$ cat config.mk
export PLATFORM = ihp-sg13g2
export DESIGN_NAME = hqm_reorder_pipe_flr_prep_ctl
export DESIGN_NICKNAME = d
export VERILOG_FILES = /design/src/rtl/hqm_reorder_pipe_flr_prep_ctl.sv
export SDC_FILE = /design/constraint.sdc
export NUM_CORES = 1
export LEC_CHECK = 0
export ABC_AREA = 1
export BUFFER_PORTS_ARGS = -buffer_cell sg13g2_buf_4
export CAP_MARGIN = 20
export CORE_MARGIN = 22
export CORE_UTILIZATION = 60
export CTS_CLUSTER_DIAMETER = 60
export DETAILED_ROUTE_END_ITERATION = 12
export PLACE_DENSITY = 0.9
export SYNTH_ARGS = -nofsm -noshare
export SYNTH_HDL_FRONTEND = slang
export SYNTH_SLANG_ARGS = --single-unit
$ cat constraint.sdc
create_clock -name hqm_gated_clk -period 3.95 [get_ports hqm_gated_clk]
set_input_delay 0.79 -clock hqm_gated_clk [delete_from_list [all_inputs] [get_ports hqm_gated_clk]]
set_output_delay 0.79 -clock hqm_gated_clk [all_outputs]
set_load 0.03 [all_outputs]
$ cat src/rtl/hqm_reorder_pipe_flr_prep_ctl.sv
// rtl/hqm_reorder_pipe_flr_prep_ctl.sv - FLR preparation sequencer for the reorder pipe output interfaces
module hqm_reorder_pipe_flr_prep_ctl #(
    parameter int NUM_IF       = 7,
    parameter int QUIET_CYCLES = 4,
    parameter int TIMEOUT_W    = 16
) (
    input  logic                 hqm_gated_clk,
    input  logic                 hqm_gated_rst_n,
    input  logic                 flr_req,
    input  logic [NUM_IF-1:0]    if_v,
    input  logic [NUM_IF-1:0]    if_busy,
    input  logic [TIMEOUT_W-1:0] cfg_drain_timeout,
    output logic                 rop_stop,
    output logic                 flr_prep,
    output logic                 flr_prep_done,
    output logic                 drain_timeout_alarm,
    output logic [1:0]           fsm_state
);

    typedef enum logic [1:0] {
        ST_IDLE    = 2'd0,
        ST_DRAIN   = 2'd1,
        ST_PROT    = 2'd2,
        ST_RELEASE = 2'd3
    } state_t;

    localparam logic [4:0]           QUIET_TARGET = 5'(QUIET_CYCLES);
    localparam logic [TIMEOUT_W-1:0] TMO_ONE      = TIMEOUT_W'(1);
    localparam logic [TIMEOUT_W-1:0] TMO_MAX      = {TIMEOUT_W{1'b1}};

    state_t                 state;
    state_t                 state_next;
    logic [3:0]             quiet_cnt;
    logic [TIMEOUT_W-1:0]   tmo_cnt;

    logic                   quiet;
    logic                   quiet_done;
    logic                   tmo_hit;
    logic                   alarm_next;

    // Qualify drain completion: quiet window full, or timeout with quiet taking precedence
    always_comb begin
        quiet      = ((if_v | if_busy) == '0);
        quiet_done = 1'b0;
        tmo_hit    = 1'b0;
        if (state == ST_DRAIN) begin
            quiet_done = quiet && (({1'b0, quiet_cnt} + 5'd1) == QUIET_TARGET);
            tmo_hit    = (cfg_drain_timeout != '0) &&
                         (tmo_cnt == (cfg_drain_timeout - TMO_ONE)) &&
                         !quiet_done;
        end
    end

    // Next-state decode; withdrawing the request in DRAIN aborts ahead of any completion
    always_comb begin
        state_next = state;
        alarm_next = 1'b0;
        case (state)
            ST_IDLE: begin
                if (flr_req) begin
                    state_next = ST_DRAIN;
                end
            end
            ST_DRAIN: begin
                if (!flr_req) begin
                    state_next = ST_IDLE;
                end else if (quiet_done) begin
                    state_next = ST_PROT;
                end else if (tmo_hit) begin
                    state_next = ST_PROT;
                    alarm_next = 1'b1;
                end
            end
            ST_PROT: begin
                if (!flr_req) begin
                    state_next = ST_RELEASE;
                end
            end
            ST_RELEASE: begin
                state_next = ST_IDLE;
            end
            default: begin
                state_next = ST_IDLE;
            end
        endcase
    end

    // State register
    always_ff @(posedge hqm_gated_clk) begin
        if (!hqm_gated_rst_n) begin
            state <= ST_IDLE;
        end else begin
            state <= state_next;
        end
    end

    // Quiet-window and timeout counters live only while remaining in DRAIN
    always_ff @(posedge hqm_gated_clk) begin
        if (!hqm_gated_rst_n) begin
            quiet_cnt <= 4'd0;
            tmo_cnt   <= '0;
        end else if ((state == ST_DRAIN) && (state_next == ST_DRAIN)) begin
            if (!quiet) begin
                quiet_cnt <= 4'd0;
            end else if (quiet_cnt != 4'hF) begin
                quiet_cnt <= quiet_cnt + 4'd1;
            end
            if (tmo_cnt != TMO_MAX) begin
                tmo_cnt <= tmo_cnt + TMO_ONE;
            end
        end else begin
            quiet_cnt <= 4'd0;
            tmo_cnt   <= '0;
        end
    end

    // Outputs decoded from the next state so they move on the same edge as the state
    always_ff @(posedge hqm_gated_clk) begin
        if (!hqm_gated_rst_n) begin
            rop_stop            <= 1'b0;
            flr_prep            <= 1'b0;
            flr_prep_done       <= 1'b0;
            drain_timeout_alarm <= 1'b0;
        end else begin
            rop_stop            <= (state_next != ST_IDLE);
            flr_prep            <= (state_next == ST_PROT);
            flr_prep_done       <= (state_next == ST_PROT);
            drain_timeout_alarm <= alarm_next;
        end
    end

    assign fsm_state = state;

endmodule

==> impl_metrics.py, run 1 <==
metrics = {
    "drt": {
        "route.metal3.wl_mm": 2.56,
        "drt_iter0_markers": 96,
        "drc_errors": 0,
        "ant_nets": 0,
        "wl_mm": 6.13,
        "wl_metal4_um": 215,
        "dr.pass1.iters": 4,
        "viasPerCell": 5.28,
        "drt-metal2-wl_mm": 3.35,
        "via_count": 1759,
        "wl_per_cell_um": 18.4,
    },
    "clock_tree": {
        "clk-insertion-delay-late_ps": 190,
        "ctsResizeCount": 0,
        "postCtsHoldBufs": 0,
        "ctsRootBufferMaster": "buf_4",
        "cts_buffer_depth": 2,
        "clk_pin_slew_ps": 50,
        "clock-sinks": 25,
        "cts_tree": "done",
        "numCtsBuffers": 5,
        "cts_setup_buffers": 0,
        "htreeDepth": 2,
    },
    "yosys": {
        "ys_seq_area_frac": 0.362,
        "avgSynthCellArea_sq_um": 12.9,
        "synth_top_cell_by_area": "dfrbpq_1",
        "ys_ff_latch": 25,
        "postSynthCellCount": 263,
        "yosys_warnings": 1,
        "syn_area_sq_um": 3390,
        "synth_area_leaders": "dfrbpq_1, nand2_1, xnor2_1",
        "synth_cell_types": 28,
        "synth_top_cell_area_share": 0.362,
    },
    "critical_path": {
        "crit_type": "primary input to register",
        "crit_fanout": 8,
        "rrSetupSlack_ps": 1830,
        "crit_arrival_ps": 2920,
        "rr_startpoint": "tmo_cnt[1]",
        "endpoint_kind": "register",
        "worst_r2r_path_depth": 17,
        "worstSetupStartpointType": "primary input",
        "critPathRequiredTime_ps": 4020,
        "rr_endpoint": "tmo_cnt[7]",
    },
    "sta": {
        "skew_ps": 2.73,
        "slew_headroom": 0.902,
        "setup_viol": 0,
        "finalHoldViolCount": 0,
        "tns_ps": 0,
        "drv_fanout": 0,
        "period_minus_slack_ps": 2850,
        "maxSlewViolCount": 0,
        "fin_crit_sh": 0.722,
        "fmax_ghz": 0.351,
        "timing.final.ws_setup_ps": 1100,
        "rsz0062_at_grt": "false",
        "tightestPinTransition_ps": 246,
    },
    "placed_design": {
        "gp_congestion": 0.533,
        "dpl.hpwl_mm": 5.34,
        "dp_slack_ps": 925,
        "io_buffers": 38,
        "dp.cells": 325,
    },
    "cells_and_area": {
        "diodes": 0,
        "fin_cells": 333,
        "drive_above_1_share": 0.249,
        "finalNetCount": 365,
        "area_growth_pct": 23.6,
    },
    "outcome": {
        "status": "complete, no violations",
    },
    "floorplan": {
        "dieHeight_um": 119,
        "num_rows": 19,
        "die_x_um": 119,
        "coreArea_sq_um": 5380,
        "tapCellCount": 0,
        "die_area_sq_um": 14200,
        "io_pins": 39,
        "initial_core_util": 0.630,
    },
    "worst_hold_path": {
        "min_to": "quiet_cnt[0]",
        "holdCritStartpoint": "quiet_cnt[0]",
        "hold_class": "register to register",
        "hold_path_depth": 1,
    },
    "global_routing": {
        "antenna_found_initial": 0,
        "grt_pass1_wl_mm": 9.62,
        "overflow": 0,
        "grt_usage": 0.0599,
        "grt_max_degree": 9,
        "grt_pass1_vias": 1662,
    },
    "power_and_ir_drop": {
        "max-vdd-ir-drop_v": 0.00171,
        "p_leak_uw": 0.0944,
        "power_density_nw_per_um2": 119,
    },
    "run": {
        "cap_violations": 0,
    },
}
## state kept, by name, summed over array words and instances (netlist names)
signal,cells
flr_prep_done,1
drain_timeout_alarm,1
tmo_cnt,16
fsm_state,2
quiet_cnt,4
rop_stop,1
## how the worst max path moves through the flow
stage / from / to / slack, ps / cells after the start
floorplan: cfg_drain_timeout[1] / tmo_cnt[11] / 1590 / 16
global placement: cfg_drain_timeout[1] / tmo_cnt[1] / 1040 / 17
detailed placement: cfg_drain_timeout[1] / tmo_cnt[5] / 930 / 17
CTS: cfg_drain_timeout[1] / tmo_cnt[7] / 1120 / 17
global route: cfg_drain_timeout[1] / tmo_cnt[1] / 870 / 17
finish: cfg_drain_timeout[1] / tmo_cnt[0] / 1100 / 17
## power by group
group | total, uW | internal (uW) | switching, uW
logic | 50.7 | 25.7 | 24.9
registers | 343 | 343 | 0.617
clock network | 103 | 49.1 | 53.5
total | 497 | 418 | 79.1
## final cells by class
class	count	area (sq um)
Multi-Input combinational cell	200	1930
Sequential cell	25	1220
Fill cell	258	1190
Timing Repair Buffer	40	566
Inverter	35	192
Tie cell	25	181
Clock buffer	5	72.6
Clock inverter	3	16.3
## layer usage
metal / GRT usage / share of wire / vias to the layer above
Metal3: 0.0855 / 0.42 / 48
Metal1: - / - / 968
Metal5: 0 / 0 / -
Metal2: 0.164 / 0.55 / 743
Metal4: 0.000339 / 0.035 / 0
## layout by cell type (no fill, tap or decap), types with 2 or more instances in the layout
cell type | Yosys | final
nand2_1 | 45 | 45
buf_4 | 0 | 43
inv_1 | 34 | 37
nor2_1 | 34 | 34
dfrbpq_1 | 25 | 25
tiehi | 1 | 25
nand3_1 | 20 | 20
xnor2_1 | 18 | 18
nand2_2 | 15 | 15
nor2_2 | 14 | 14
nand4_1 | 10 | 10
nor3_1 | 8 | 8
a21oi_1 | 7 | 7
nor2b_1 | 7 | 7
a21oi_2 | 6 | 6
nor3_2 | 3 | 3
nand3b_1 | 3 | 3
o21ai_1 | 2 | 2
buf_1 | 1 | 2
## worst max-delay path, stage by stage
cell and delay (ps):
buf_4 60, nor2_2 90, nand4_1 230, nor3_2 200
nand3_1 270, nor3_2 150, nand2_2 100, nand3_1 90
nand3_1 100, nor2_1 80, nand2_2 60, nor2_2 60
nand2_2 90, nand2_2 70, buf_1 180, buf_1 240
nor2_2 70
## metrics by stage
stage / instance area (sq um) / utilization / hold WS [ps] / power, uW
2_1_floorplan: 3560 / - / 262 / 373
3_3_place_gp: 4100 / 0.761 / 279 / 397
3_5_place_dp: 4100 / 0.761 / 287 / 398
4_1_cts: 4180 / 0.778 / 300 / 501
5_1_grt: 4180 / 0.778 / 308 / 513
6_report: 4180 / 0.778 / 295 / 497
## logic make-up after synthesis
kind of cell / share of synthesized area
mux: 0.00536
flops: 0.362
compound gates: 0.0530
buf+inv: 0.0659
xor+xnor: 0.0815
other cells: 0.00214
simple gates: 0.430
## Yosys cell counts
cell type and n:
buf_1 1, nand3b_1 3, nand2b_1 1, tiehi 1, o21ai_1 2, nand3_1 20, nor2b_2 1, nand2_2 15
a21oi_1 7, and2_1 1, nor2_2 14, nor3_2 3, nand2_1 45, mux2_1 1, nor2b_1 7, nand4_1 10
nor4_1 1, buf_8 1, inv_1 34, nor2_1 34, and3_1 1, a21oi_2 6, a22oi_1 1, dfrbpq_1 25
xnor2_1 18, nor3_1 8, inv_2 1, xor2_1 1
Power figures use the tool's default switching activity.
==> run 2: changes to the inputs <==
Settings changed: CORE_UTILIZATION 60 to 57, PLACE_DENSITY 0.9 to 0.86.
Clock period 3.95 ns to 2.8 ns, I/O delays scaled along.
==> run 2 against run 1 <==
Against the previous run: total power is 42% higher; die area is 3.3% higher; clock skew is 2.6 ps higher; count of clock-buffer cells in the layout stayed put; largest cell class unchanged; highest routed layer unchanged.
==> impl_metrics.py, run 2 (same netlist as run 1, synthesis figures left out) <==
metrics = {
    "outcome": {
        "status": "complete, no violations",
    },
    "clock_tree": {
        "numCtsBuffers": 5,
        "clk_pin_slew_ps": 50,
        "cts_buffer_depth": 2,
        "cts_tree": "done",
        "clock-sinks": 25,
        "ctsResizeCount": 0,
        "cts_setup_buffers": 0,
        "htreeDepth": 2,
        "ctsRootBufferMaster": "buf_4",
        "clk-insertion-delay-late_ps": 200,
        "postCtsHoldBufs": 0,
    },
    "cells_and_area": {
        "diodes": 0,
        "n_fill_cell": 295,
        "area_growth_pct": 23.6,
        "drive_above_1_share": 0.249,
        "mostFrequentLayoutCell": "nand2_1",
        "final_cell_mix": "nand2_1, buf_4, inv_1, nor2_1",
        "utilization": 0.721,
        "largest_reg_flops": 16,
        "regMostFlops": "tmo_cnt",
        "finalNetCount": 365,
        "fin_cells": 333,
    },
    "power_and_ir_drop": {
        "power_density_nw_per_um2": 169,
        "max-vdd-ir-drop_v": 0.00320,
        "power_uw": 708,
        "p_leak_uw": 0.122,
    },
    "placed_design": {
        "gp_congestion": 0.540,
        "io_buffers": 38,
        "dpl.hpwl_mm": 5.16,
        "dp_slack_ps": 196,
        "dp.cells": 325,
    },
    "sta": {
        "tightestPinTransition_ps": 253,
        "skew_ps": 5.32,
        "tns_ps": 0,
        "rsz0062_at_grt": "false",
        "maxSlewViolCount": 0,
        "period_minus_slack_ps": 2410,
        "slew_headroom": 0.899,
        "setup_viol": 0,
        "finalHoldViolCount": 0,
        "drv_fanout": 0,
        "fmax_ghz": 0.415,
        "fin_crit_sh": 0.860,
        "timing.final.ws_setup_ps": 392,
    },
    "worst_hold_path": {
        "hold_class": "register to register",
    },
    "global_routing": {
        "grt_max_degree": 9,
        "top_usage_layer": "Metal2",
        "grt_pass1_wl_mm": 9.87,
        "grt_pass1_vias": 1724,
        "overflow": 0,
        "grt_usage": 0.0607,
        "use_metal3": 0.0882,
        "grt_util_metal4": 0,
        "antenna_found_initial": 0,
        "metal2_usage": 0.165,
    },
    "drt": {
        "via_count": 1676,
        "dr.pass1.iters": 4,
        "ant_nets": 0,
        "drt_iter0_markers": 84,
        "wl_mm": 5.98,
        "drc_errors": 0,
        "wl_per_cell_um": 18.0,
        "viasPerCell": 5.03,
    },
    "critical_path": {
        "crit_arrival_ps": 2480,
        "endpoint_kind": "register",
        "critPathRequiredTime_ps": 2880,
        "crit_type": "primary input to register",
        "worstSetupStartpointType": "primary input",
        "crit_fanout": 8,
    },
    "floorplan": {
        "die_x_um": 121,
        "initial_core_util": 0.583,
        "dieHeight_um": 121,
        "num_rows": 20,
        "coreArea_sq_um": 5810,
        "die_area_sq_um": 14700,
        "tapCellCount": 0,
        "io_pins": 39,
    },
    "run": {
        "cap_violations": 0,
    },
}
-- run 2: report_power, final --
| part | switching (uW) | internal (uW) |
|---|---|---|
| clock network | 82.4 | 69.3 |
| registers | 1.01 | 483 |
| logic | 35.1 | 36.3 |
| total | 119 | 589 |
-- run 2: final timing paths --
check	startpoint	endpoint	slack, ps	cells past startpoint
max	cfg_drain_timeout[1]	tmo_cnt[3]	390	15
min	quiet_cnt[0]	quiet_cnt[0]	300	1
max reg2reg	tmo_cnt[1]	tmo_cnt[9]	750	17
min reg2reg	quiet_cnt[0]	quiet_cnt[0]	300	1
-- run 2: metal layers --
| metal | share of wire | up-vias | routed length, um |
|---|---|---|---|
| Metal5 | 0 | - | 0 |
| Metal4 | 0.011 | 0 | 67 |
| Metal3 | 0.42 | 18 | 2500 |
| Metal2 | 0.57 | 686 | 3410 |
| Metal1 | - | 972 | - |
-- run 2: metrics by stage --
stage,instance area [sq um],hold WS [ps]
detailed placement,4100,285
global placement,4100,277
CTS,4180,299
floorplan,3560,262
finish,4180,299
global route,4180,316
-- run 2: worst max-delay path, cell delays in order --
cell     delay, ps
buf_4           60
nor2_2          90
nand4_1        240
nor3_2         210
nand3_1        270
nor3_2         160
nand3_1        140
nand2_1         60
nand2_1         60
xnor2_1        120
nor2_2          90
nand2_2        100
nand2_2         60
buf_1          200
a21oi_1         60
-- run 2: final cells by class --
class | count | area, sq um | share of cell area
clock buffer | 5 | 72.6 | 0.0173
clock inverter | 3 | 16.3 | 0.00390
inverter | 35 | 192 | 0.0460
multi-input combinational | 200 | 1930 | 0.461
sequential | 25 | 1220 | 0.293
tie | 25 | 181 | 0.0434
timing repair buffer | 40 | 566 | 0.135
==> run 3: changes to the inputs <==
Settings changed: CAP_MARGIN 20 to unset, CORE_ASPECT_RATIO set to 1.2.
==> run 3 against run 2 <==
Against the previous run: sequential power is essentially flat; clock power is essentially flat; cell area did not move; routed wire length down 2.1%; global-route usage is 0.11 points lower; total power is 0.39% lower; critical path depth grew 1; sequential share of layout area stayed put; highest routed layer unchanged.
==> impl_metrics.py, run 3 (same netlist as run 1, synthesis figures left out) <==
metrics = {
    "outcome": {
        "status": "complete, no violations",
    },
    "global_routing": {
        "grt_pass1_wl_mm": 9.68,
        "antenna_found_initial": 0,
        "grt_usage": 0.0595,
        "grt_max_degree": 9,
        "overflow": 0,
        "grt_pass1_vias": 1716,
    },
    "drt": {
        "ant_nets": 0,
        "dr.pass1.iters": 4,
        "drc_errors": 0,
        "viasPerCell": 4.95,
        "wl_mm": 5.85,
        "drt_iter0_markers": 71,
        "wl_per_cell_um": 17.6,
        "via_count": 1649,
    },
    "floorplan": {
        "io_pins": 39,
        "dieHeight_um": 128,
        "tapCellCount": 0,
        "num_rows": 22,
        "initial_core_util": 0.581,
        "die_x_um": 114,
        "coreArea_sq_um": 5830,
        "die_area_sq_um": 14700,
    },
    "sta": {
        "setup_viol": 0,
        "fin_crit_sh": 0.838,
        "fmax_ghz": 0.426,
        "slew_headroom": 0.904,
        "rsz0062_at_grt": "false",
        "maxSlewViolCount": 0,
        "timing.final.ws_setup_ps": 453,
        "tns_ps": 0,
        "drv_fanout": 0,
        "period_minus_slack_ps": 2350,
        "skew_ps": 3.50,
        "tightestPinTransition_ps": 241,
        "finalHoldViolCount": 0,
        "fin_hold_ws_ps": 303,
    },
    "cells_and_area": {
        "finalNetCount": 365,
        "final_cell_mix": "nand2_1, buf_4, inv_1, nor2_1",
        "stdcell_area_sq_um": 4180,
        "n_fill_cell": 300,
        "regMostFlops": "tmo_cnt",
        "mostFrequentLayoutCell": "nand2_1",
        "drive_above_1_share": 0.249,
        "fin_cells": 333,
        "area_growth_pct": 23.6,
        "largest_reg_flops": 16,
        "diodes": 0,
    },
    "placed_design": {
        "io_buffers": 38,
        "dp_slack_ps": 248,
        "gp_congestion": 0.503,
        "place_area_sq_um": 4100,
        "dpl.hpwl_mm": 5.13,
        "dp.cells": 325,
    },
    "clock_tree": {
        "numCtsBuffers": 5,
        "cts_buffer_depth": 2,
        "cts_setup_buffers": 0,
        "clock-sinks": 25,
        "clk_pin_slew_ps": 50,
        "ctsRootBufferMaster": "buf_4",
        "clk-insertion-delay-late_ps": 190,
        "cts_tree": "done",
        "htreeDepth": 2,
        "ctsResizeCount": 0,
        "postCtsHoldBufs": 0,
    },
    "critical_path": {
        "crit_fanout": 8,
        "worstSetupStartpointType": "primary input",
        "rr_endpoint": "tmo_cnt[9]",
        "endpoint_kind": "register",
        "crit_start": "cfg_drain_timeout[1]",
        "crit_arrival_ps": 2420,
        "rrSetupSlack_ps": 720,
        "rr_startpoint": "tmo_cnt[1]",
        "crit_type": "primary input to register",
        "critPathRequiredTime_ps": 2870,
        "worst_r2r_path_depth": 17,
        "crit_end": "tmo_cnt[8]",
    },
    "power_and_ir_drop": {
        "p_seq_frac": 0.687,
        "power_density_nw_per_um2": 168,
        "p_leak_uw": 0.120,
        "p_sw_frac": 0.164,
        "intPower_uw": 589,
        "switching_power_uw": 116,
        "p_comb_frac": 0.101,
        "p_clk_frac": 0.212,
        "max-vdd-ir-drop_v": 0.00235,
    },
    "worst_hold_path": {
        "hold_class": "register to register",
        "hold_path_depth": 1,
    },
    "run": {
        "cap_violations": 0,
    },
}
run 3: cell counts in the layout (fill, tap and decap cells not counted):
No cell type changed its count.
run 3: cell type report:
| type | count | area [sq um] | area share |
|---|---|---|---|
| Clock buffer | 5 | 72.6 | 0.0173 |
| Clock inverter | 3 | 16.3 | 0.00390 |
| Inverter | 35 | 192 | 0.0460 |
| Multi-Input combinational cell | 200 | 1930 | 0.461 |
| Sequential cell | 25 | 1220 | 0.293 |
| Tie cell | 25 | 181 | 0.0434 |
| Timing Repair Buffer | 40 | 566 | 0.135 |
run 3: power groups by stage:
stage,sequential (uW),clock (uW),combinational [uW]
after global routing,483,169,78.5
after detailed placement,491,0,70.4
after global placement,491,0,68.8
after floorplan,492,0,34.0
final,484,150,70.9
after CTS,484,154,70.6
run 3: worst min path at each step:
stage / from / to / slack, ps
6_report: quiet_cnt[0] / quiet_cnt[0] / 300
4_1_cts: quiet_cnt[0] / quiet_cnt[0] / 310
5_1_grt: quiet_cnt[0] / quiet_cnt[0] / 330
3_3_place_gp: quiet_cnt[0] / quiet_cnt[0] / 280
2_1_floorplan: quiet_cnt[0] / quiet_cnt[0] / 260
3_5_place_dp: quiet_cnt[0] / quiet_cnt[0] / 300
run 3: worst max-delay path: stages:
cell and delay, ps:
buf_4 60, nor2_2 90, nand4_1 210, nor3_2 220, nand3_1 280, nor3_2 150
nand3_1 120, nand3_1 100, nand2_2 70, nor2b_2 50, nand2_2 60, nor2_2 60
nand2_2 90, nand2_2 50, buf_1 190, nor3_1 70
run 3: through the flow:
step / power, uW / util
after floorplan: 526 / -
after global placement: 560 / 0.703
after detailed placement: 562 / 0.703
after CTS: 709 / 0.718
after global routing: 731 / 0.718
final: 705 / 0.718
run 3: routing by layer:
layer,GRT usage,share of wire,wire [um]
Metal5,0,0,0
Metal4,0,0.034,200
Metal3,0.0821,0.39,2310
Metal2,0.167,0.57,3340
